### src/rtl/spi_sample_shifter_pkg.sv
`default_nettype none
// ============================================================================
//  Module   : mini_spi_pkg
//  Purpose  : Shared types and helpers for the SPI sample shifter slice.
//             - state_e : serializer state encoding
//             - CPOL/CPHA : SPI mode implemented (mode 0)
//             - clog2 : constant-evaluable ceil(log2()) used to size counters
//  Revision : 1.0  initial release
// ============================================================================
package mini_spi_pkg;

  typedef enum logic [1:0] {
    IDLE  = 2'd0,
    LOAD  = 2'd1,
    SHIFT = 2'd2
  } state_e;

  localparam logic CPOL = 1'b0;
  localparam logic CPHA = 1'b0;

  // Number of bits needed to encode values 0..value-1.
  function automatic int clog2(input int value);
    int r;
    int v;
    r = 0;
    v = value - 1;
    for (int i = 0; i < 32; i++) begin
      if (v > 0) begin
        r = r + 1;
        v = v >> 1;
      end
    end
    return r;
  endfunction

endpackage
`default_nettype wire

### src/rtl/spi_sample_shifter_if.sv
`default_nettype none
// ============================================================================
//  Module   : spi_sample_shifter_if
//  Purpose  : Bundles the sample-word handshake, received-word output, SPI
//             pins and status pulses of the SPI sample shifter.
//  Ports    : tx_data/tx_valid/tx_ready  - sample word in (valid/ready)
//             rx_data/rx_valid           - captured MOSI word out
//             spi_sclk/spi_cs_n/spi_mosi - pins from the SPI master
//             spi_miso/spi_miso_oe       - slave output pin and pad enable
//             underrun/frame_err         - one-cycle status pulses
//  Modports : slave  - the shifter's view
//             master - the environment's view (upstream stage + SPI master)
//  Revision : 1.0  initial release
// ============================================================================
interface spi_sample_shifter_if #(
  parameter int N = 8
) ();

  logic [N-1:0] tx_data;
  logic         tx_valid;
  logic         tx_ready;
  logic [N-1:0] rx_data;
  logic         rx_valid;
  logic         spi_sclk;
  logic         spi_cs_n;
  logic         spi_mosi;
  logic         spi_miso;
  logic         spi_miso_oe;
  logic         underrun;
  logic         frame_err;

  modport slave (
    input  tx_data, tx_valid, spi_sclk, spi_cs_n, spi_mosi,
    output tx_ready, rx_data, rx_valid, spi_miso, spi_miso_oe,
           underrun, frame_err
  );

  modport master (
    output tx_data, tx_valid, spi_sclk, spi_cs_n, spi_mosi,
    input  tx_ready, rx_data, rx_valid, spi_miso, spi_miso_oe,
           underrun, frame_err
  );

endinterface
`default_nettype wire

### src/rtl/spi_sample_shifter_sync.sv
`default_nettype none
// ============================================================================
//  Module   : spi_sync
//  Purpose  : Multi-flop synchronizer for one asynchronous SPI pin.
//  Ports    : clk, rst_n - system clock, async active-low reset
//             i_d        - asynchronous input
//             o_q        - synchronized output (SYNC_STAGES clk latency)
//  Params   : SYNC_STAGES - chain depth (>= 2)
//             RESET_VAL   - value held by every stage during reset, chosen
//                           as the pin's idle level so no false edge appears
//                           on reset release
//  Revision : 1.0  initial release
// ============================================================================
module spi_sync #(
  parameter int   SYNC_STAGES = 2,
  parameter logic RESET_VAL   = 1'b0
) (
  input  wire logic clk,
  input  wire logic rst_n,
  input  wire logic i_d,
  output logic      o_q
);

  logic [SYNC_STAGES-1:0] r_sync;

  always_ff @(posedge clk or negedge rst_n) begin
    if (!rst_n) begin
      r_sync <= {SYNC_STAGES{RESET_VAL}};
    end else begin
      r_sync <= {r_sync[SYNC_STAGES-2:0], i_d};
    end
  end

  assign o_q = r_sync[SYNC_STAGES-1];

endmodule
`default_nettype wire

### src/rtl/spi_sample_shifter.sv
`default_nettype none
// ============================================================================
//  Module   : spi_sample_shifter
//  Purpose  : SPI mode-0 slave serializer. Buffers one complemented sample
//             word from the upstream stage and shifts it out MSB first on
//             MISO while capturing the master's MOSI word. SPI pins are
//             oversampled by clk.
//  Ports    : clk   - system clock (>= 2*(SYNC_STAGES+2) x sclk)
//             rst_n - asynchronous active-low reset
//             bus   - spi_sample_shifter_if.slave: tx handshake, rx word,
//                     SPI pins, underrun / frame_err pulses
//  Params   : N           - word width (>= 2)
//             SYNC_STAGES - synchronizer depth per SPI input (>= 2)
//  Revision : 1.0  initial release
// ============================================================================
module spi_sample_shifter
  import mini_spi_pkg::*;
#(
  parameter int N           = 8,
  parameter int SYNC_STAGES = 2
) (
  input  wire logic            clk,
  input  wire logic            rst_n,
  spi_sample_shifter_if.slave  bus
);

  localparam int             CNT_W   = clog2(N + 1);
  localparam logic [CNT_W-1:0] C_N    = CNT_W'(N);
  localparam logic [CNT_W-1:0] C_N_M1 = CNT_W'(N - 1);

  // ---------------------------------------------------------------- sync
  logic w_sclk_s;
  logic w_cs_n_s;
  logic w_mosi_s;

  spi_sync #(.SYNC_STAGES(SYNC_STAGES), .RESET_VAL(1'b0)) u_sync_sclk (
    .clk(clk), .rst_n(rst_n), .i_d(bus.spi_sclk), .o_q(w_sclk_s)
  );
  spi_sync #(.SYNC_STAGES(SYNC_STAGES), .RESET_VAL(1'b1)) u_sync_cs_n (
    .clk(clk), .rst_n(rst_n), .i_d(bus.spi_cs_n), .o_q(w_cs_n_s)
  );
  spi_sync #(.SYNC_STAGES(SYNC_STAGES), .RESET_VAL(1'b0)) u_sync_mosi (
    .clk(clk), .rst_n(rst_n), .i_d(bus.spi_mosi), .o_q(w_mosi_s)
  );

  // -------------------------------------------------------- edge detect
  logic r_sclk_d;
  logic r_cs_n_d;

  always_ff @(posedge clk or negedge rst_n) begin
    if (!rst_n) begin
      r_sclk_d <= 1'b0;
      r_cs_n_d <= 1'b1;
    end else begin
      r_sclk_d <= w_sclk_s;
      r_cs_n_d <= w_cs_n_s;
    end
  end

  logic w_sclk_rise;
  logic w_sclk_fall;
  logic w_cs_rise;
  logic w_cs_fall;

  assign w_sclk_rise =  w_sclk_s & ~r_sclk_d;
  assign w_sclk_fall = ~w_sclk_s &  r_sclk_d;
  assign w_cs_rise   =  w_cs_n_s & ~r_cs_n_d;
  assign w_cs_fall   = ~w_cs_n_s &  r_cs_n_d;

  // ---------------------------------------------------------------- FSM
  state_e           r_state;
  state_e           w_next_state;
  logic [CNT_W-1:0] r_bit_cnt;
  logic             w_do_load;
  logic             w_do_rx;
  logic             w_do_tx_shift;
  logic             w_abort;

  always_ff @(posedge clk or negedge rst_n) begin
    if (!rst_n) begin
      r_state <= IDLE;
    end else begin
      r_state <= w_next_state;
    end
  end

  // Deselect overrides everything, including a simultaneous sclk edge.
  always_comb begin
    w_next_state  = r_state;
    w_do_load     = 1'b0;
    w_do_rx       = 1'b0;
    w_do_tx_shift = 1'b0;
    w_abort       = 1'b0;
    if (w_cs_rise) begin
      w_next_state = IDLE;
      w_abort      = 1'b1;
    end else begin
      case (r_state)
        IDLE: begin
          if (w_cs_fall) begin
            w_next_state = LOAD;
          end
        end
        LOAD: begin
          w_do_load    = 1'b1;
          w_next_state = SHIFT;
        end
        SHIFT: begin
          // A rise after the word is complete cannot occur in mode 0;
          // guarding it keeps bit_cnt from wrapping.
          if (w_sclk_rise && (r_bit_cnt != C_N)) begin
            w_do_rx = 1'b1;
          end else if (w_sclk_fall) begin
            if (r_bit_cnt == C_N) begin
              w_next_state = LOAD;
            end else begin
              w_do_tx_shift = 1'b1;
            end
          end
        end
        default: begin
          w_next_state = IDLE;
        end
      endcase
    end
  end

  // ----------------------------------------------------------- datapath
  logic [N-1:0] r_hold;
  logic         r_pending;
  logic [N-1:0] r_shift;
  logic [N-1:0] r_rx_sr;
  logic [N-1:0] r_rx_data;
  logic         r_rx_valid;
  logic         r_word_done;
  logic         r_underrun;
  logic         r_frame_err;
  logic         w_accept;

  // tx_ready is ~pending, so an accept can only coincide with a load whose
  // buffer is empty; the new word then stays pending for the next load.
  assign w_accept = bus.tx_valid & ~r_pending;

  always_ff @(posedge clk or negedge rst_n) begin
    if (!rst_n) begin
      r_hold    <= '0;
      r_pending <= 1'b0;
    end else if (w_accept) begin
      r_hold    <= bus.tx_data;
      r_pending <= 1'b1;
    end else if (w_do_load) begin
      r_pending <= 1'b0;
    end
  end

  always_ff @(posedge clk or negedge rst_n) begin
    if (!rst_n) begin
      r_shift     <= '0;
      r_rx_sr     <= '0;
      r_rx_data   <= '0;
      r_rx_valid  <= 1'b0;
      r_word_done <= 1'b0;
      r_underrun  <= 1'b0;
      r_frame_err <= 1'b0;
      r_bit_cnt   <= '0;
    end else begin
      r_rx_valid  <= 1'b0;
      r_word_done <= 1'b0;
      r_underrun  <= 1'b0;
      r_frame_err <= 1'b0;

      if (w_abort) begin
        r_bit_cnt   <= '0;
        r_frame_err <= (r_bit_cnt != '0) && (r_bit_cnt < C_N);
      end

      if (w_do_load) begin
        r_shift    <= r_pending ? r_hold : '0;
        r_underrun <= ~r_pending;
        r_bit_cnt  <= '0;
      end

      if (w_do_rx) begin
        r_rx_sr     <= {r_rx_sr[N-2:0], w_mosi_s};
        r_bit_cnt   <= r_bit_cnt + 1'b1;
        r_word_done <= (r_bit_cnt == C_N_M1);
      end

      if (w_do_tx_shift) begin
        r_shift <= {r_shift[N-2:0], 1'b0};
      end

      // Publish one cycle after the completing rise; a complete word is
      // delivered even if the master deselects in that cycle.
      if (r_word_done) begin
        r_rx_data  <= r_rx_sr;
        r_rx_valid <= 1'b1;
      end
    end
  end

  // ------------------------------------------------------------ outputs
  assign bus.tx_ready    = ~r_pending;
  assign bus.rx_data     = r_rx_data;
  assign bus.rx_valid    = r_rx_valid;
  assign bus.underrun    = r_underrun;
  assign bus.frame_err   = r_frame_err;
  assign bus.spi_miso_oe = ~w_cs_n_s;
  assign bus.spi_miso    = (~w_cs_n_s) ? r_shift[N-1] : 1'b0;

endmodule
`default_nettype wire

### src/flat_wrapper.sv
// flat-port wrapper written by rule: the top's interface ports become plain ports
module spi_sample_shifter_flat import mini_spi_pkg::*;
#(
  parameter int N           = 8,
  parameter int SYNC_STAGES = 2
)
  (clk, rst_n, bus_tx_data, bus_tx_valid, bus_spi_sclk, bus_spi_cs_n, bus_spi_mosi, bus_tx_ready, bus_rx_data, bus_rx_valid, bus_spi_miso, bus_spi_miso_oe, bus_underrun, bus_frame_err);
  spi_sample_shifter_if #(.N(N)) bus_i ();
  input  wire logic clk;
  input  wire logic rst_n;
  input wire logic [$bits(bus_i.tx_data)-1:0] bus_tx_data;
  input wire logic [$bits(bus_i.tx_valid)-1:0] bus_tx_valid;
  input wire logic [$bits(bus_i.spi_sclk)-1:0] bus_spi_sclk;
  input wire logic [$bits(bus_i.spi_cs_n)-1:0] bus_spi_cs_n;
  input wire logic [$bits(bus_i.spi_mosi)-1:0] bus_spi_mosi;
  output wire logic [$bits(bus_i.tx_ready)-1:0] bus_tx_ready;
  output wire logic [$bits(bus_i.rx_data)-1:0] bus_rx_data;
  output wire logic [$bits(bus_i.rx_valid)-1:0] bus_rx_valid;
  output wire logic [$bits(bus_i.spi_miso)-1:0] bus_spi_miso;
  output wire logic [$bits(bus_i.spi_miso_oe)-1:0] bus_spi_miso_oe;
  output wire logic [$bits(bus_i.underrun)-1:0] bus_underrun;
  output wire logic [$bits(bus_i.frame_err)-1:0] bus_frame_err;
  assign bus_i.tx_data = bus_tx_data;
  assign bus_i.tx_valid = bus_tx_valid;
  assign bus_i.spi_sclk = bus_spi_sclk;
  assign bus_i.spi_cs_n = bus_spi_cs_n;
  assign bus_i.spi_mosi = bus_spi_mosi;
  assign bus_tx_ready = bus_i.tx_ready;
  assign bus_rx_data = bus_i.rx_data;
  assign bus_rx_valid = bus_i.rx_valid;
  assign bus_spi_miso = bus_i.spi_miso;
  assign bus_spi_miso_oe = bus_i.spi_miso_oe;
  assign bus_underrun = bus_i.underrun;
  assign bus_frame_err = bus_i.frame_err;
  spi_sample_shifter #(.N(N), .SYNC_STAGES(SYNC_STAGES)) u_core (.clk(clk), .rst_n(rst_n), .bus(bus_i));
endmodule
### config.mk
export PLATFORM = ihp-sg13g2
export DESIGN_NAME = spi_sample_shifter_flat
export DESIGN_NICKNAME = d
export VERILOG_FILES = /design/src/rtl/spi_sample_shifter_pkg.sv /design/src/rtl/spi_sample_shifter_if.sv /design/src/rtl/spi_sample_shifter_sync.sv /design/src/rtl/spi_sample_shifter.sv /design/src/flat_wrapper.sv
export SDC_FILE = /design/constraint.sdc
export NUM_CORES = 1
export LEC_CHECK = 0
export ABC_AREA = 1
export ABC_CLOCK_PERIOD_IN_PS = 1220
export BUFFER_PORTS_ARGS = -buffer_cell sg13g2_buf_2
export CAP_MARGIN = 40
export CORE_MARGIN = 35
export CORE_UTILIZATION = 25
export DETAILED_ROUTE_END_ITERATION = 16
export GPL_ROUTABILITY_DRIVEN = 0
export PLACE_DENSITY = 0.49
export SLEW_MARGIN = 30
export SYNTH_ARGS = -nofsm -noshare
export SYNTH_HDL_FRONTEND = slang
export SYNTH_SLANG_ARGS = --single-unit
### constraint.sdc
create_clock -name clk -period 1.22 [get_ports clk]
set_input_delay 0.061 -clock clk [delete_from_list [all_inputs] [get_ports clk]]
set_output_delay 0.061 -clock clk [all_outputs]
set_load 0.1 [all_outputs]
### ihp-sg13g2_excerpts/config.mk
# From ihp-sg13g2/config.mk (excerpt)
# A value set with ?= is a default, which the design's own settings replace.
export DONT_USE_CELLS += \
sg13g2_lgcp_1 \
sg13g2_sighold \
sg13g2_slgcp_1 \
sg13g2_dfrbp_2
export IO_PLACER_V ?= Metal2
export IO_PLACER_H ?= Metal3
export MIN_ROUTING_LAYER    ?= Metal2
export MAX_ROUTING_LAYER    ?= Metal5
### ihp-sg13g2_excerpts/tech.lef
# From ihp-sg13g2/lef/sg13g2_tech.lef (excerpt)
LAYER Metal1
  TYPE ROUTING ;
  DIRECTION HORIZONTAL ;
  PITCH 0.42 ;
  WIDTH 0.16 ;
END Metal1
LAYER Metal2
  TYPE ROUTING ;
  DIRECTION VERTICAL ;
  PITCH 0.48 ;
  WIDTH 0.20 ;
END Metal2
LAYER Metal3
  TYPE ROUTING ;
  DIRECTION HORIZONTAL ;
  PITCH 0.42 ;
  WIDTH 0.20 ;
END Metal3
LAYER Metal4
  TYPE ROUTING ;
  DIRECTION VERTICAL ;
  PITCH 0.48 ;
  WIDTH 0.20 ;
END Metal4
LAYER Metal5
  TYPE ROUTING ;
  DIRECTION HORIZONTAL ;
  PITCH 0.42 ;
  WIDTH 0.20 ;
END Metal5
# From ihp-sg13g2/lef/sg13g2_stdcell.lef (excerpt)
SITE CoreSite
  CLASS CORE ;
  SIZE 0.48 BY 3.78 ;
END CoreSite
### ihp-sg13g2_excerpts/setRC.tcl
# From ihp-sg13g2/setRC.tcl (excerpt)
# Resistance in kohm and capacitance in pF, per um of wire. Final timing uses extracted values instead.
set_layer_rc -layer Metal2 -resistance 2.53519E-03 -capacitance 1.69121E-04
set_layer_rc -layer Metal3 -resistance 1.54329E-03 -capacitance 1.82832E-04
set_layer_rc -layer Metal4 -resistance 6.31424E-04 -capacitance 1.66454E-04
set_layer_rc -layer Metal5 -resistance 6.84051E-04 -capacitance 8.57431E-05
set_wire_rc -signal -resistance 2.07259E-03 -capacitance 1.73072E-04
set_wire_rc -clock -resistance 2.48603E-03 -capacitance 1.44812E-04
### ihp-sg13g2_excerpts/cells.lib
/* An excerpt, not the whole library; the values are those that the flow read. It holds, for a
   selection of cell families, the type with the most total area after synthesis (run 1). Some cells
   of the worst setup path after layout (run 1) are included. Delay tables are given for some arcs
   of that path, cut to the rows and columns near its slews and loads. Further tables are examples,
   with their first few index points only. Other cells, attributes and tables are omitted. */
/* ihp-sg13g2/lib/sg13g2_stdcell_typ_1p20V_25C.lib */
library (sg13g2_stdcell_typ_1p20V_25C) {
  delay_model : table_lookup;
  capacitive_load_unit (1,pf);
  leakage_power_unit : "1pW";
  time_unit : "1ns";
  voltage_unit : "1V";
  input_threshold_pct_fall : 50;
  input_threshold_pct_rise : 50;
  nom_temperature : 25;
  nom_voltage : 1.2;
  output_threshold_pct_fall : 50;
  output_threshold_pct_rise : 50;
  slew_lower_threshold_pct_fall : 20;
  slew_lower_threshold_pct_rise : 20;
  slew_upper_threshold_pct_fall : 80;
  slew_upper_threshold_pct_rise : 80;
  operating_conditions (sg13g2_stdcell_typ_1p20V_25C) {
    process : 1;
    temperature : 25;
    voltage : 1.2;
  }
  lu_table_template (TIMING_DELAY_7x7ds1) {
    variable_1 : input_net_transition;
    variable_2 : total_output_net_capacitance;
  }
  power_lut_template (passive_POWER_7x1ds1) {
    variable_1 : input_transition_time;
  }
  cell (sg13g2_buf_8) {
    area : 23.5872;
    pin (X) {
      direction : "output";
      function : "A";
      timing () {
        related_pin : "A";
        timing_sense : positive_unate;
        timing_type : combinational;
        cell_fall (TIMING_DELAY_7x7ds1) {
          index_1 ("0.0966, 0.174, 0.3294");
          index_2 ("0.001, 0.1872, 0.312");
          values ( \
            "0.100198, 0.166951, 0.202729", \
            "0.124937, 0.193854, 0.229647", \
            "0.160674, 0.234479, 0.270332" \
          );
        }
      }
    }
    pin (A) {
      direction : "input";
      capacitance : 0.00856578;
    }
  }
  cell (sg13g2_dfrbpq_1) {
    area : 48.9888;
    cell_leakage_power : 510.516;
    pin (Q) {
      direction : "output";
      function : "IQ";
      timing () {
        related_pin : "CLK";
        timing_sense : non_unate;
        timing_type : rising_edge;
        cell_rise (TIMING_DELAY_7x7ds1) {
          index_1 ("0.0186, 0.0966, 0.174");
          index_2 ("0.001, 0.0234, 0.039");
          values ( \
            "0.156312, 0.221556, 0.264872", \
            "0.193883, 0.259702, 0.303134", \
            "0.219552, 0.28525, 0.328671" \
          );
        }
      }
    }
    pin (CLK) {
      direction : "input";
      capacitance : 0.00276968;
      internal_power () {
        rise_power (passive_POWER_7x1ds1) {
          index_1 ("0.0186, 0.0966");
          values ( \
            "0.0110468, 0.0106605" \
          );
        }
      }
    }
    pin (D) {
      direction : "input";
      capacitance : 0.00141962;
    }
    pin (RESET_B) {
      direction : "input";
      capacitance : 0.00508666;
    }
    ff (IQ,IQN) {
      clear : "RESET_B'";
      clocked_on : "CLK";
      next_state : "D";
    }
  }
  cell (sg13g2_inv_1) {
    area : 5.4432;
    cell_leakage_power : 63.0032;
    pin (Y) {
      direction : "output";
      function : "!(A)";
    }
    pin (A) {
      direction : "input";
      capacitance : 0.00286745;
    }
  }
  cell (sg13g2_inv_2) {
    area : 7.2576;
    pin (Y) {
      direction : "output";
      function : "!(A)";
      timing () {
        related_pin : "A";
        timing_sense : negative_unate;
        timing_type : combinational;
        cell_fall (TIMING_DELAY_7x7ds1) {
          index_1 ("0.0186, 0.0966, 0.174");
          index_2 ("0.001, 0.0468, 0.078");
          values ( \
            "0.0173028, 0.0716669, 0.106156", \
            "0.0342181, 0.117249, 0.15504", \
            "0.0429622, 0.15119, 0.195612" \
          );
        }
      }
    }
    pin (A) {
      direction : "input";
      capacitance : 0.00567488;
    }
  }
  cell (sg13g2_mux2_1) {
    area : 18.144;
    cell_leakage_power : 246.339;
    pin (X) {
      direction : "output";
      function : "(!S*A0)+(S*A1)";
    }
    pin (A0) {
      direction : "input";
      capacitance : 0.00278055;
    }
    pin (A1) {
      direction : "input";
      capacitance : 0.00288461;
    }
    pin (S) {
      direction : "input";
      capacitance : 0.00505031;
    }
  }
  cell (sg13g2_nand2_1) {
    area : 7.2576;
    cell_leakage_power : 81.2456;
    pin (Y) {
      direction : "output";
      function : "!(A*B)";
      timing () {
        related_pin : "A";
        timing_sense : negative_unate;
        timing_type : combinational;
        cell_fall (TIMING_DELAY_7x7ds1) {
          index_1 ("0.0186, 0.0966");
          index_2 ("0.001, 0.0234");
          values ( \
            "0.0301493, 0.124142", \
            "0.0529312, 0.165599" \
          );
        }
      }
    }
    pin (A) {
      direction : "input";
      capacitance : 0.00288593;
    }
    pin (B) {
      direction : "input";
      capacitance : 0.00297812;
    }
  }
  cell (sg13g2_nand3_1) {
    area : 9.072;
    pin (Y) {
      direction : "output";
      function : "!(A*B*C)";
      timing () {
        related_pin : "A";
        timing_sense : negative_unate;
        timing_type : combinational;
        cell_fall (TIMING_DELAY_7x7ds1) {
          index_1 ("0.0966, 0.174, 0.3294");
          index_2 ("0.001, 0.0234, 0.039");
          values ( \
            "0.0694206, 0.217081, 0.310674", \
            "0.0856332, 0.252329, 0.347774", \
            "0.108146, 0.311207, 0.416124" \
          );
        }
      }
    }
    pin (A) {
      direction : "input";
      capacitance : 0.00287977;
    }
    pin (B) {
      direction : "input";
      capacitance : 0.00300949;
    }
    pin (C) {
      direction : "input";
      capacitance : 0.00297917;
    }
  }
  cell (sg13g2_nor3_2) {
    area : 16.3296;
    pin (Y) {
      direction : "output";
      function : "!(A+B+C)";
      timing () {
        related_pin : "A";
        timing_sense : negative_unate;
        timing_type : combinational;
        cell_rise (TIMING_DELAY_7x7ds1) {
          index_1 ("0.0186, 0.0966");
          index_2 ("0.001, 0.0468, 0.078");
          values ( \
            "0.0698204, 0.274513, 0.411829", \
            "0.0948904, 0.301871, 0.439684" \
          );
        }
      }
    }
    pin (A) {
      direction : "input";
      capacitance : 0.00575969;
    }
    pin (B) {
      direction : "input";
      capacitance : 0.0057518;
    }
    pin (C) {
      direction : "input";
      capacitance : 0.00557185;
    }
  }
}
Word-level counts from Yosys, hierarchy flattened
Cells that the tools add are included.
- register bits: 51
- input bits: 14
- output and inout bits: 14
- word-level logic and storage cells: 75
- $add $sub $neg: 1
- $lt $le $gt $ge: 1
- equality and inequality tests: 9
- multiplexer cells: 30
- bitwise gates (word level): 10
- reduce and logical (&&, ||, !) cells: 8
- operators by type and width (kind ; number):
    $mux 8 ; 3
    $mux 1 ; 18
    $mux 4 ; 3
    $mux 2 ; 5
    $ne 3x1->1 const B ; 3
    $pmux 2 s3 ; 1
    $and 1x1->1 ; 5
    $not 1->1 ; 5
    $add 4x1->4 const B ; 1
    $eq 4x3->1 const B ; 1
    $eq 4x4->1 const B ; 1
    $lt 4x4->1 const B ; 1
    $ne 4x4->1 const B ; 1
    $reduce_and 4->1 ; 1
    $reduce_bool 2->1 ; 2
    $reduce_bool 4->1 ; 1
    $ne 3x2->1 const B ; 1
    $reduce_bool 3->1 ; 1
    $eq 2x1->1 const B ; 1
    $eq 2x2->1 const B ; 1
    $logic_and 1x1->1 ; 2
    $logic_not 2->1 ; 1

Logic depth before layout (Yosys ltp)
Gate-level depths: netlist (run 1).
- depth after elaboration: 7
- gate-level depth with buffers: 9
- gate-level depth less buffers: 7

By module
Synthesis (run 1) repeated with hierarchy kept, for this count alone.
- cell total of the unflattened synthesis: 219
- area total of the unflattened synthesis: 4011.6 um^2
- by module, submodules not included (module ; times used ; cells each ; area each (um^2) ; sequential area each (um^2)):
    spi_sample_shifter ; 1 ; 211 ; 3703.2 ; 2204.5
    spi_sync (u_core.u_sync_mosi ...) ; 2 ; 2 ; 98.0 ; 98.0
    spi_sync (u_core.u_sync_cs_n) ; 1 ; 4 ; 112.5 ; 98.0

Least setup slack after synthesis (run 1)
OpenSTA, ideal clock, no wires.
- path kind: reg-to-reg
- start point: reg u_core.u_sync_cs_n.r_sync[1]
- end point: reg u_core.r_shift[1]
- library setup time: 0.118 ns
- data arrival time: 1.232 ns
- required time: 1.102 ns
- setup slack: -0.130 ns
- stages on the path, launching flop included: 9
- period minus slack after synthesis: 1.350 ns
- path through: dfrbpq_1 > nor2_2 > nor3_2 > nand3_1 > buf_4 > buf_8 > nand2_2 > nand2_2 > nand2_2
- cells in the longest elaborated chain, start to end: 3
- RTL lines (what ; line ; RTL):
    start, declared ; spi_sample_shifter_sync.sv:24 ; logic [SYNC_STAGES-1:0] r_sync;
    start signal, assigned ; spi_sample_shifter_sync.sv:28 ; r_sync <= {SYNC_STAGES{RESET_VAL}};
    start signal, assigned ; spi_sample_shifter_sync.sv:30 ; r_sync <= {r_sync[SYNC_STAGES-2:0], i_d};
    $and 1x1->1 * ; spi_sample_shifter.sv:67 ; assign w_cs_rise = w_cs_n_s & ~r_cs_n_d;
    $mux 1 ; spi_sample_shifter.sv:94 ; if (w_cs_rise) begin
    $mux 8 / $reduce_bool 2->1 (equally long branches) ; -- ;
    end signal, assigned ; spi_sample_shifter.sv:178 ; r_shift <= r_pending ? r_hold : '0;
    end signal, assigned ; spi_sample_shifter.sv:190 ; r_shift <= {r_shift[N-2:0], 1'b0};
    end, declared ; spi_sample_shifter.sv:131 ; logic [N-1:0] r_shift;
Every way passes the cells marked *; elsewhere a longest branch is shown, timed or not.
A chain may end at the register's enable or synchronous reset.

Worst setup path in the final report (run 1)
- start point: reg u_core.r_state[1]
- end point: reg u_core.r_shift[5]
- cells in the longest elaborated chain, start to end: 4
- RTL lines (what ; line ; RTL):
    start, declared ; spi_sample_shifter.sv:71 ; state_e r_state;
    start signal, assigned ; spi_sample_shifter.sv:83 ; r_state <= w_next_state;
    $eq 2x2->1 / $eq 2x1->1 (equally long branches) ; spi_sample_shifter.sv:98 ; case (r_state)
    $mux 1 ; spi_sample_shifter.sv:98 ;
    $mux 1 ; spi_sample_shifter.sv:94 ;
    $mux 8 / $reduce_bool 2->1 (equally long branches) ; -- ;
Several ways; a longest one is shown, not always the timed one.

The excerpt's cells in the synthesized netlist (run 1)
- cells by type (cell type ; number ; area of all instances (um^2)):
    dfrbpq_1 ; 51 ; 2498.4
    nand2_1 ; 34 ; 246.8
    nand3_1 ; 24 ; 217.7
    mux2_1 ; 9 ; 163.3
    inv_1 ; 21 ; 114.3
    buf_8 ; 3 ; 70.8
    nor3_2 ; 2 ; 32.7
    inv_2 ; 2 ; 14.5
    types not in the excerpt (14) ; 67 ; 629.6
    total ; 213 ; 3988.1

Cell delays on the worst setup path of the routed design (run 1)
Loads are pin plus wire capacitance. Wire resistance can move a delay away from a plain table lookup.
- path kind: reg-to-reg
- launch clock arrival: 0.2383 ns
- arc by arc (cell type ; timing arc ; transitions ; input wire delay (ns) ; slew at the input (ns) ; fanout ; load capacitance (pF) ; arc delay (ns)):
    dfrbpq_1 ; CLK to Q ; rise to rise ; 0.0000 ; 0.0481 ; 3 ; 0.0159 ; 0.2140
    inv_2 ; A to Y ; rise to fall ; 0.0001 ; 0.0727 ; 3 ; 0.0143 ; 0.0506
    nor3_2 ; A to Y ; fall to rise ; 0.0001 ; 0.0361 ; 3 ; 0.0122 ; 0.1257
    nand3_1 ; A to Y ; rise to fall ; 0.0001 ; 0.1103 ; 7 ; 0.0370 ; 0.3049
    buf_8 ; A to X ; fall to fall ; 0.0004 ; 0.3190 ; 8 ; 0.0318 ; 0.1704
    nand2_1 ; A to Y ; fall to rise ; 0.0004 ; 0.0397 ; 1 ; 0.0038 ; 0.0372
    nand2_1 ; A to Y ; rise to fall ; 0.0000 ; 0.0390 ; 1 ; 0.0034 ; 0.0466
    nand2_1 ; A to Y ; fall to rise ; 0.0000 ; 0.0351 ; 1 ; 0.0033 ; 0.0342
- data arrival time: 1.2230 ns
- required time: 1.3449 ns
- setup slack: 0.1219 ns

==> impl_metrics.tcl, run 1 <==
set metrics [dict create \
    status "completed" \
    syn-cell-area_sq_um 3990 \
    synth.distinct_cells 22 \
    dieArea_sq_um 38500 \
    first_iter_violations 46 \
    cp.required_ns 1.34 \
    placed_cells 254 \
    rrSetupSlack_ns 0.12 \
    yosysSeqAreaShare_pct 62.6 \
    max_freq_mhz 911 \
    final_cell_mix "dfrbpq_1 (50), nand2_1 (34), buf_2 (30)" \
    routedWlPerCell_um 22.2 \
    clock_latency_ns 0.24 \
    grt_overflow_total 0 \
    synthCells 213 \
    grt.busiest_layer "Metal2" \
    r2r_cells 7 \
    viasPerCell 5.31 \
    cp-end-kind "flip-flop" \
    dr.pass1.iters 3 \
    finalSetupTns_ns 0 \
    fanout_violations 0 \
    reg2reg_from "u_core.r_state[1]" \
    startpoint_type "flip-flop" \
    period_minus_slack_ns 1.10 \
    synth_area_per_cell_sq_um 18.7 \
    grt_pass1_vias 1628 \
    syn2layout_area_growth_pct 16.7 \
    io_pins 28 \
    synth.ff_latch_count 51 \
    core_area_sq_um 15300 \
    antenna_found_initial 0 \
    crit_end "u_core.r_shift[5]" \
    initial_core_util_pct 26.1 \
    post-place-ws_ns 0.0402 \
    grt_pass1_wl_mm 9.96 \
    slew_viol_final 0 \
    metal3_usage_pct 4.06 \
    cts_setup_buffers 0 \
    vias 1492 \
    grt_max_degree 9 \
    cp_max_fo 8 \
    final_common_cell "dfrbpq_1" \
    min_path_type "primary input to asynchronous set/reset pin" \
    h-tree-depth 3 \
    gr-usage-metal4_pct 0 \
    chipHeight_um 196 \
    cts_sinks 51 \
    whs_ns 0.0619 \
    final_cells 281 \
    hold_viol_final 0 \
    clk_pin_slew_ns 0.05 \
    worst_pin_slew_ns 0.319 \
    layout-drive-gt1-share_pct 20.3 \
    wl_mm 6.24 \
    clock_path_buffers 2 \
    hpwl_mm 4.77 \
    fin_util_pct 30.5 \
    drc 0 \
    relSlewSlack_pct 87.3 \
    taps 0 \
    port_buffers 27 \
    path_class "flip-flop to flip-flop" \
    cellLeakagePower_uw 0.687 \
    yosys_warnings 1 \
    rows 32 \
    finalSetupViolCount 0 \
    rsz0062_at_grt "false" \
    diodes 0 \
    drv_cap 0 \
    fin_nets 290 \
    grt_use_total_pct 2.29 \
    ant_nets 0 \
    worstPathArrival_ns 1.22 \
    ir_drop_v 0.0110 \
    gr-usage-metal2_pct 5.21 \
    cts-root-buf "buf_4" \
    cts_buffers 9 \
    fin_skew_ns 0.00645 \
    rr_endpoint "u_core.r_shift[5]" \
    power_density_nw_per_um2 942 \
    synth_fp_nets 227 \
    cts_tree "done" \
    die_w_um 196 \
    setup_ws_ns 0.122 \
    crit_start "u_core.r_state[1]" \
    finalCritPeriodShare_pct 90.0 \
]
[cells in the mapped netlist, drive strengths merged]
library cell  count  area share [%]
o21ai             9             2.0
nand4             7             1.9
nor2b             3            0.68
nand2b            5             1.1
xnor2             2            0.73
inv              24             3.5
nand2            40             7.8
a21oi             9             2.0
nand3            24             5.5
nor2             17             3.4
mux2              9             4.1
dfrbpq           51              63
nor3              3             1.0
buf              10             3.5
[worst max-delay path, cell delays in order (launching register included)]
cell and delay [ns]:
dfrbpq_1 0.21, inv_2 0.05, nor3_2 0.13, nand3_1 0.30, buf_8 0.17, nand2_1 0.04, nand2_1 0.05, nand2_1 0.03
[power breakdown]
part           internal, uW  switching (uW)  total, uW
Clock                   303             377        681
Combinational           324             461        786
Sequential             2790             128       2920
[registers in the layout (all words and copies together) (netlist names), 2 cells and up]
| register | flops |
|---|---|
| u_core.bus.rx_data | 8 |
| u_core.r_hold | 8 |
| u_core.r_rx_sr | 8 |
| u_core.r_shift | 8 |
| u_core.r_bit_cnt | 4 |
| u_core.r_state | 2 |
| u_core.u_sync_cs_n.r_sync | 2 |
| u_core.u_sync_mosi.r_sync | 2 |
| u_core.u_sync_sclk.r_sync | 2 |
[logic make-up after synthesis]
family                    Yosys count  share of synthesized area [%]
buffers and inverters              34                           7.01
muxes                               9                           4.09
and+or+nand+nor                    99                           21.4
xor gates and xnor gates            2                          0.728
DFF                                51                           62.6
AOI/OAI and AO/OA                  18                           4.09
[stage by stage]
stage          cell area (sq um)  power, uW
2_1_floorplan               3990       3520
3_3_place_gp                4300       3720
3_5_place_dp                4300       3730
4_1_cts                     4650       4420
5_1_grt                     4650       4590
6_report                    4650       4380
[area by class of cell]
class                      instances  area, sq um
fill                            1007        10600
sequential                        51         2500
multi-input combinational        128         1210
timing repair buffer              62          628
clock buffer                      11          145
inverter                          24          140
clock inverter                     5         27.2
[per-layer routing]
layer	part of all wire (%)	vias to the layer above	routed length (um)
Metal5	0	-	0
Metal4	0.54	0	34
Metal3	50	6	3150
Metal2	49	621	3060
Metal1	-	865	-
[worst min path at each step]
stage | end | slack (ns) | depth (start not counted)
after CTS | u_core.bus.underrun | 0.05 | 1
final | u_core.bus.underrun | 0.06 | 1
after detailed placement | u_core.u_sync_mosi.r_sync[0] | 0.15 | 1
after global placement | u_core.u_sync_sclk.r_sync[0] | 0.15 | 1
after floorplan | u_core.u_sync_mosi.r_sync[0] | 0.09 | 0
after global routing | u_core.bus.underrun | 0.05 | 1
[timing repair]
action                                  4_1_cts  5_1_grt
hold buffers                                 11        0
resized for setup                             0        1
endpoints found under the setup margin        0        5
endpoints found under the hold margin        11        0
Note: power is estimated with default switching activity, not from simulation.
==> run 2: changes to the inputs <==
SYNTH_HIERARCHICAL = 1   (was default)
==> impl_metrics.tcl, run 2 <==
set metrics [dict create \
    drv_cap 0 \
    yosys-top-cells-area "dfrbpq_1 (62%), nand2_1 (8.1%), mux2_1 (4.1%)" \
    routedWlPerCell_um 23.3 \
    taps 0 \
    yosysTopAreaCellShare_pct 62.3 \
    multiInputGateArea_sq_um 1260 \
    final_common_cell "dfrbpq_1" \
    yosysSeqAreaShare_pct 62.3 \
    finalPower_uw 4450 \
    synth_area_per_cell_sq_um 18.3 \
    antenna_found_initial 0 \
    grt_pass1_vias 1654 \
    finalCritPeriodShare_pct 85.4 \
    clock_latency_ns 0.23 \
    cp-end-kind "flip-flop" \
    ff_latch_area_sq_um 2500 \
    final_cells 285 \
    hold_viol_final 0 \
    nFillCells 1050 \
    worstPathArrival_ns 1.16 \
    layout-drive-gt1-share_pct 18.9 \
    ant_nets 0 \
    dr.pass1.iters 4 \
    synth_commonest_cells "dfrbpq_1 (51), nand2_1 (45), inv_1 (21), nand3_1 (15), nor2_1 (13)" \
    power_density_nw_per_um2 964 \
    viasPerCell 5.39 \
    diodes 0 \
    wl_mm 6.64 \
    grt_pass1_wl_mm 10.4 \
    worst_pin_slew_ns 0.225 \
    cellLeakagePower_uw 0.679 \
    syn2layout_area_growth_pct 15.2 \
    rsz0062_at_grt "false" \
    port_buffers 27 \
    drc 0 \
    max_freq_mhz 960 \
    post-place-ws_ns 0.179 \
    fin_nets 296 \
    ir_drop_v 0.00852 \
    slew_viol_final 0 \
    grt_use_total_pct 2.39 \
    finalSetupTns_ns 0 \
    first_iter_violations 40 \
    cts_sinks 51 \
    synth.ff_latch_count 51 \
    period_minus_slack_ns 1.04 \
    synth_ff_type "dfrbpq_1" \
    whs_ns 0.0180 \
    post_cts_resized 0 \
    min_path_type "primary input to flip-flop" \
    syn-cell-area_sq_um 4010 \
    dieArea_sq_um 38700 \
    placed_cells 263 \
    chipHeight_um 197 \
    synthCells 219 \
    clk_pin_slew_ns 0.05 \
    vias 1536 \
    cts_tree "done" \
    fin_skew_ns 0.00440 \
    fanout_violations 0 \
    clock_path_buffers 2 \
    yosys.area.top_type "dfrbpq_1" \
    synth_most_common_cell "dfrbpq_1" \
    initial_core_util_pct 26.3 \
    final_cell_mix "dfrbpq_1 (51), nand2_1 (45), buf_2 (30)" \
    grt_overflow_total 0 \
    cts-root-buf "buf_4" \
    status "completed" \
    cts_buffers 9 \
    finalSetupViolCount 0 \
    cp.required_ns 1.34 \
    io_pins 28 \
    h-tree-depth 3 \
    grt_max_degree 9 \
    synth_fp_nets 233 \
    startpoint_type "flip-flop" \
    die_w_um 197 \
    hpwl_mm 5.14 \
    relSlewSlack_pct 91.0 \
    path_class "flip-flop to flip-flop" \
    core_area_sq_um 15300 \
    setup_ws_ns 0.178 \
    cp_max_fo 8 \
    yosys_warnings 7 \
    synth.distinct_cells 23 \
    rows 32 \
]
## run 2: layout make-up
class                           count  share of cell area [%]
Timing Repair Buffer               61                    12.3
Sequential cell                    51                    54.0
Clock inverter                      5                   0.589
Clock buffer                        9                    2.83
Inverter                           24                    2.94
Multi-Input combinational cell    135                    27.3
## run 2: critical path, stage by stage, from the launching register on
cell,delay [ns]
dfrbpq_1,0.19
inv_2,0.04
nand2_2,0.04
inv_1,0.05
nor3_1,0.17
buf_1,0.21
buf_1,0.12
nand3_1,0.07
nand2_1,0.05
## run 2: through the flow
step                instance area, sq um  utilization [%]
global route                        4620             30.3
global placement                    4330             28.4
finish                              4620             30.3
CTS                                 4540             29.7
detailed placement                  4330             28.4
floorplan                           4010                -
## run 2: per-layer routing
metal   vias up  track usage (%)  wire [um]
Metal1      868                -          -
Metal2      664             5.44       3360
Metal3        4             4.22       3240
Metal4        0                0         40
Metal5        -                0          0
## run 2: cell families (layout without fill, tap and decap cells)
kind of cell    Yosys count  after routing  synth area share, %
compound gates           18             18                 4.07
flops                    51             51                 62.3
xor+xnor                  2              2                0.724
mux                       9              9                 4.07
simple gates            106            106                 22.6
buf+inv                  33             99                 6.29
## run 2: worst paths after layout
check | startpoint | end | slack [ns] | cells after the start
hold reg to reg | u_core/u_sync_sclk/r_sync[0] | u_core/u_sync_sclk/r_sync[1] | 0.20 | 0
min in group asynchronous | rst_n | u_core/r_hold[2] | 0.07 | 1
hold / removal | bus_tx_data[2] | u_core/r_hold[2] | 0.02 | 2
setup reg to reg | u_core/u_sync_cs_n/r_sync[1] | u_core/r_shift[0] | 0.18 | 8
setup / recovery | u_core/u_sync_cs_n/r_sync[1] | u_core/r_shift[0] | 0.18 | 8
max in group asynchronous | rst_n | u_core/r_bit_cnt[0] | 0.73 | 3
## run 2: what timing repair did
item | 4_1_cts | 5_1_grt
endpoints found under the hold margin | 3 | 5
setup buffers | 0 | 0
hold buffers | 3 | 5
## run 2: where the power goes
group | total (uW) | switching (uW) | internal, uW
combinational | 877 | 502 | 375
clock | 647 | 362 | 284
sequential | 2930 | 129 | 2800
==> run 3: changes to the inputs <==
CORE_ASPECT_RATIO = 1.5   (was default)
SYNTH_HIERARCHICAL = default   (was 1)
==> impl_metrics.tcl, run 3 (same netlist as run 1, synthesis figures left out) <==
set metrics [dict create \
    status "completed" \
    cts_buffers 9 \
    slew_viol_final 0 \
    taps 0 \
    crit_chain "inv_1 -> nor2_1 -> nor2b_1 -> buf_1 -> nand3_1 -> nand2_1 -> nand2_1 -> nand2_1" \
    finalSetupViolCount 0 \
    antenna_found_initial 0 \
    viasPerCell 5.49 \
    finalCritPeriodShare_pct 87.2 \
    whs_ns 0.0793 \
    vias 1514 \
    max_freq_mhz 940 \
    post_cts_resized 0 \
    cts_sinks 51 \
    timing.critical_path.mode_cell "nand2_1" \
    relSlewSlack_pct 90.4 \
    setup_ws_ns 0.156 \
    fin_util_pct 29.8 \
    ff_latch_area_sq_um 2500 \
    initial_core_util_pct 25.7 \
    cp.required_ns 1.28 \
    cp_slowest_cell "nor2b_1" \
    finalSetupTns_ns 0 \
    grt_max_degree 9 \
    cts-root-buf "buf_8" \
    grt_pass1_vias 1596 \
    fin_nets 285 \
    final_cell_mix "dfrbpq_1 (50), nand2_1 (34), buf_2 (30)" \
    hpwl_mm 4.90 \
    multiInputGateArea_sq_um 1210 \
    rrSetupSlack_ns 0.16 \
    drc 0 \
    worstPathArrival_ns 1.12 \
    chipHeight_um 225 \
    rsz0062_at_grt "false" \
    rows 40 \
    die_w_um 173 \
    port_buffers 27 \
    placed_cell_area_sq_um 4280 \
    h-tree-depth 3 \
    core_area_sq_um 15500 \
    cp_max_fo 6 \
    fanout_violations 0 \
    startpoint_type "flip-flop" \
    dr.pass1.iters 4 \
    post-place-ws_ns 0.0832 \
    grt_overflow_total 0 \
    clk_pin_slew_ns 0.03 \
    dieArea_sq_um 38900 \
    critical-path-max-stage-delay_ns 0.22 \
    clock_latency_ns 0.17 \
    final_common_cell "dfrbpq_1" \
    io_pins 28 \
    ant_nets 0 \
    cp-end-kind "flip-flop" \
    diodes 0 \
    first_iter_violations 56 \
    routedWlPerCell_um 22.5 \
    nFillCells 1035 \
    grt_pass1_wl_mm 10.3 \
    ir_drop_v 0.0102 \
    path_class "flip-flop to flip-flop" \
    cts_tree "done" \
    power_density_nw_per_um2 1010 \
    cellLeakagePower_uw 0.704 \
    grt_use_total_pct 2.30 \
    fin_area_sq_um 4620 \
    min_path_type "primary input to flip-flop" \
    worst_pin_slew_ns 0.241 \
    clock_path_buffers 2 \
    fin_skew_ns 0.00320 \
    hold_viol_final 0 \
    wl_mm 6.20 \
    period_minus_slack_ns 1.06 \
    drv_cap 0 \
    layout-drive-gt1-share_pct 20.3 \
    syn2layout_area_growth_pct 15.9 \
]
run 3: cell types whose count changed in the layout (fill, tap and decap cells not counted), moves of 2 or more:
cell and change:
buf_4 -8, buf_8 +10, dlygate4sd3_1 -5, nand2_1 -11, nand2_2 -2, nand2b_1 -3
nand3_1 +9, nand3b_1 -2
run 3: what timing repair did:
item	in CTS	in global routing
endpoints found under the setup margin	0	9
endpoints found under the hold margin	3	0
setup buffers	0	4
hold buffers	3	0
run 3: layout make-up:
type                       instances  share of cell area, %
clock buffer                      11                   4.91
multi-input combinational        128                   26.2
inverter                          24                   3.02
timing repair buffer              57                   11.2
clock inverter                     5                  0.589
sequential                        51                   54.1
run 3: per-layer routing:
layer / global-route usage (%) / wire [um] / vias up
Metal5: 0 / 0 / -
Metal2: 5.51 / 3280 / 655
Metal3: 3.86 / 2880 / 6
Metal4: 0 / 32 / 0
Metal1: - / - / 853
run 3: critical path, delay by kind of cell, from the launching register on:
family        cells  cell delay (ns)
simple gates      6             0.52
flops             1             0.20
buf+inv           2             0.22
run 3: stage by stage:
step	total power, uW	instances
3_5_place_dp	3720	253
3_3_place_gp	3720	253
6_report	4670	276
4_1_cts	4720	272
2_1_floorplan	3520	213
5_1_grt	4900	276
run 3: path summary, 6_finish.rpt:
kind,start,endpoint,cells after the start
max,u_core.r_state[0],u_core.r_shift[3],8
min,bus_tx_data[2],u_core.r_hold[2],2
max reg2reg,u_core.r_state[0],u_core.r_shift[3],8
min reg2reg,u_core.u_sync_cs_n.r_sync[0],u_core.u_sync_cs_n.r_sync[1],0
max in group asynchronous,rst_n,u_core.bus.rx_data[1],3
min in group asynchronous,rst_n,u_core.r_hold[4],1
run 3: where the power goes:
part	internal, uW	switching (uW)
Clock	574	404
Sequential	2800	128
Combinational	310	455
Total	3680	987
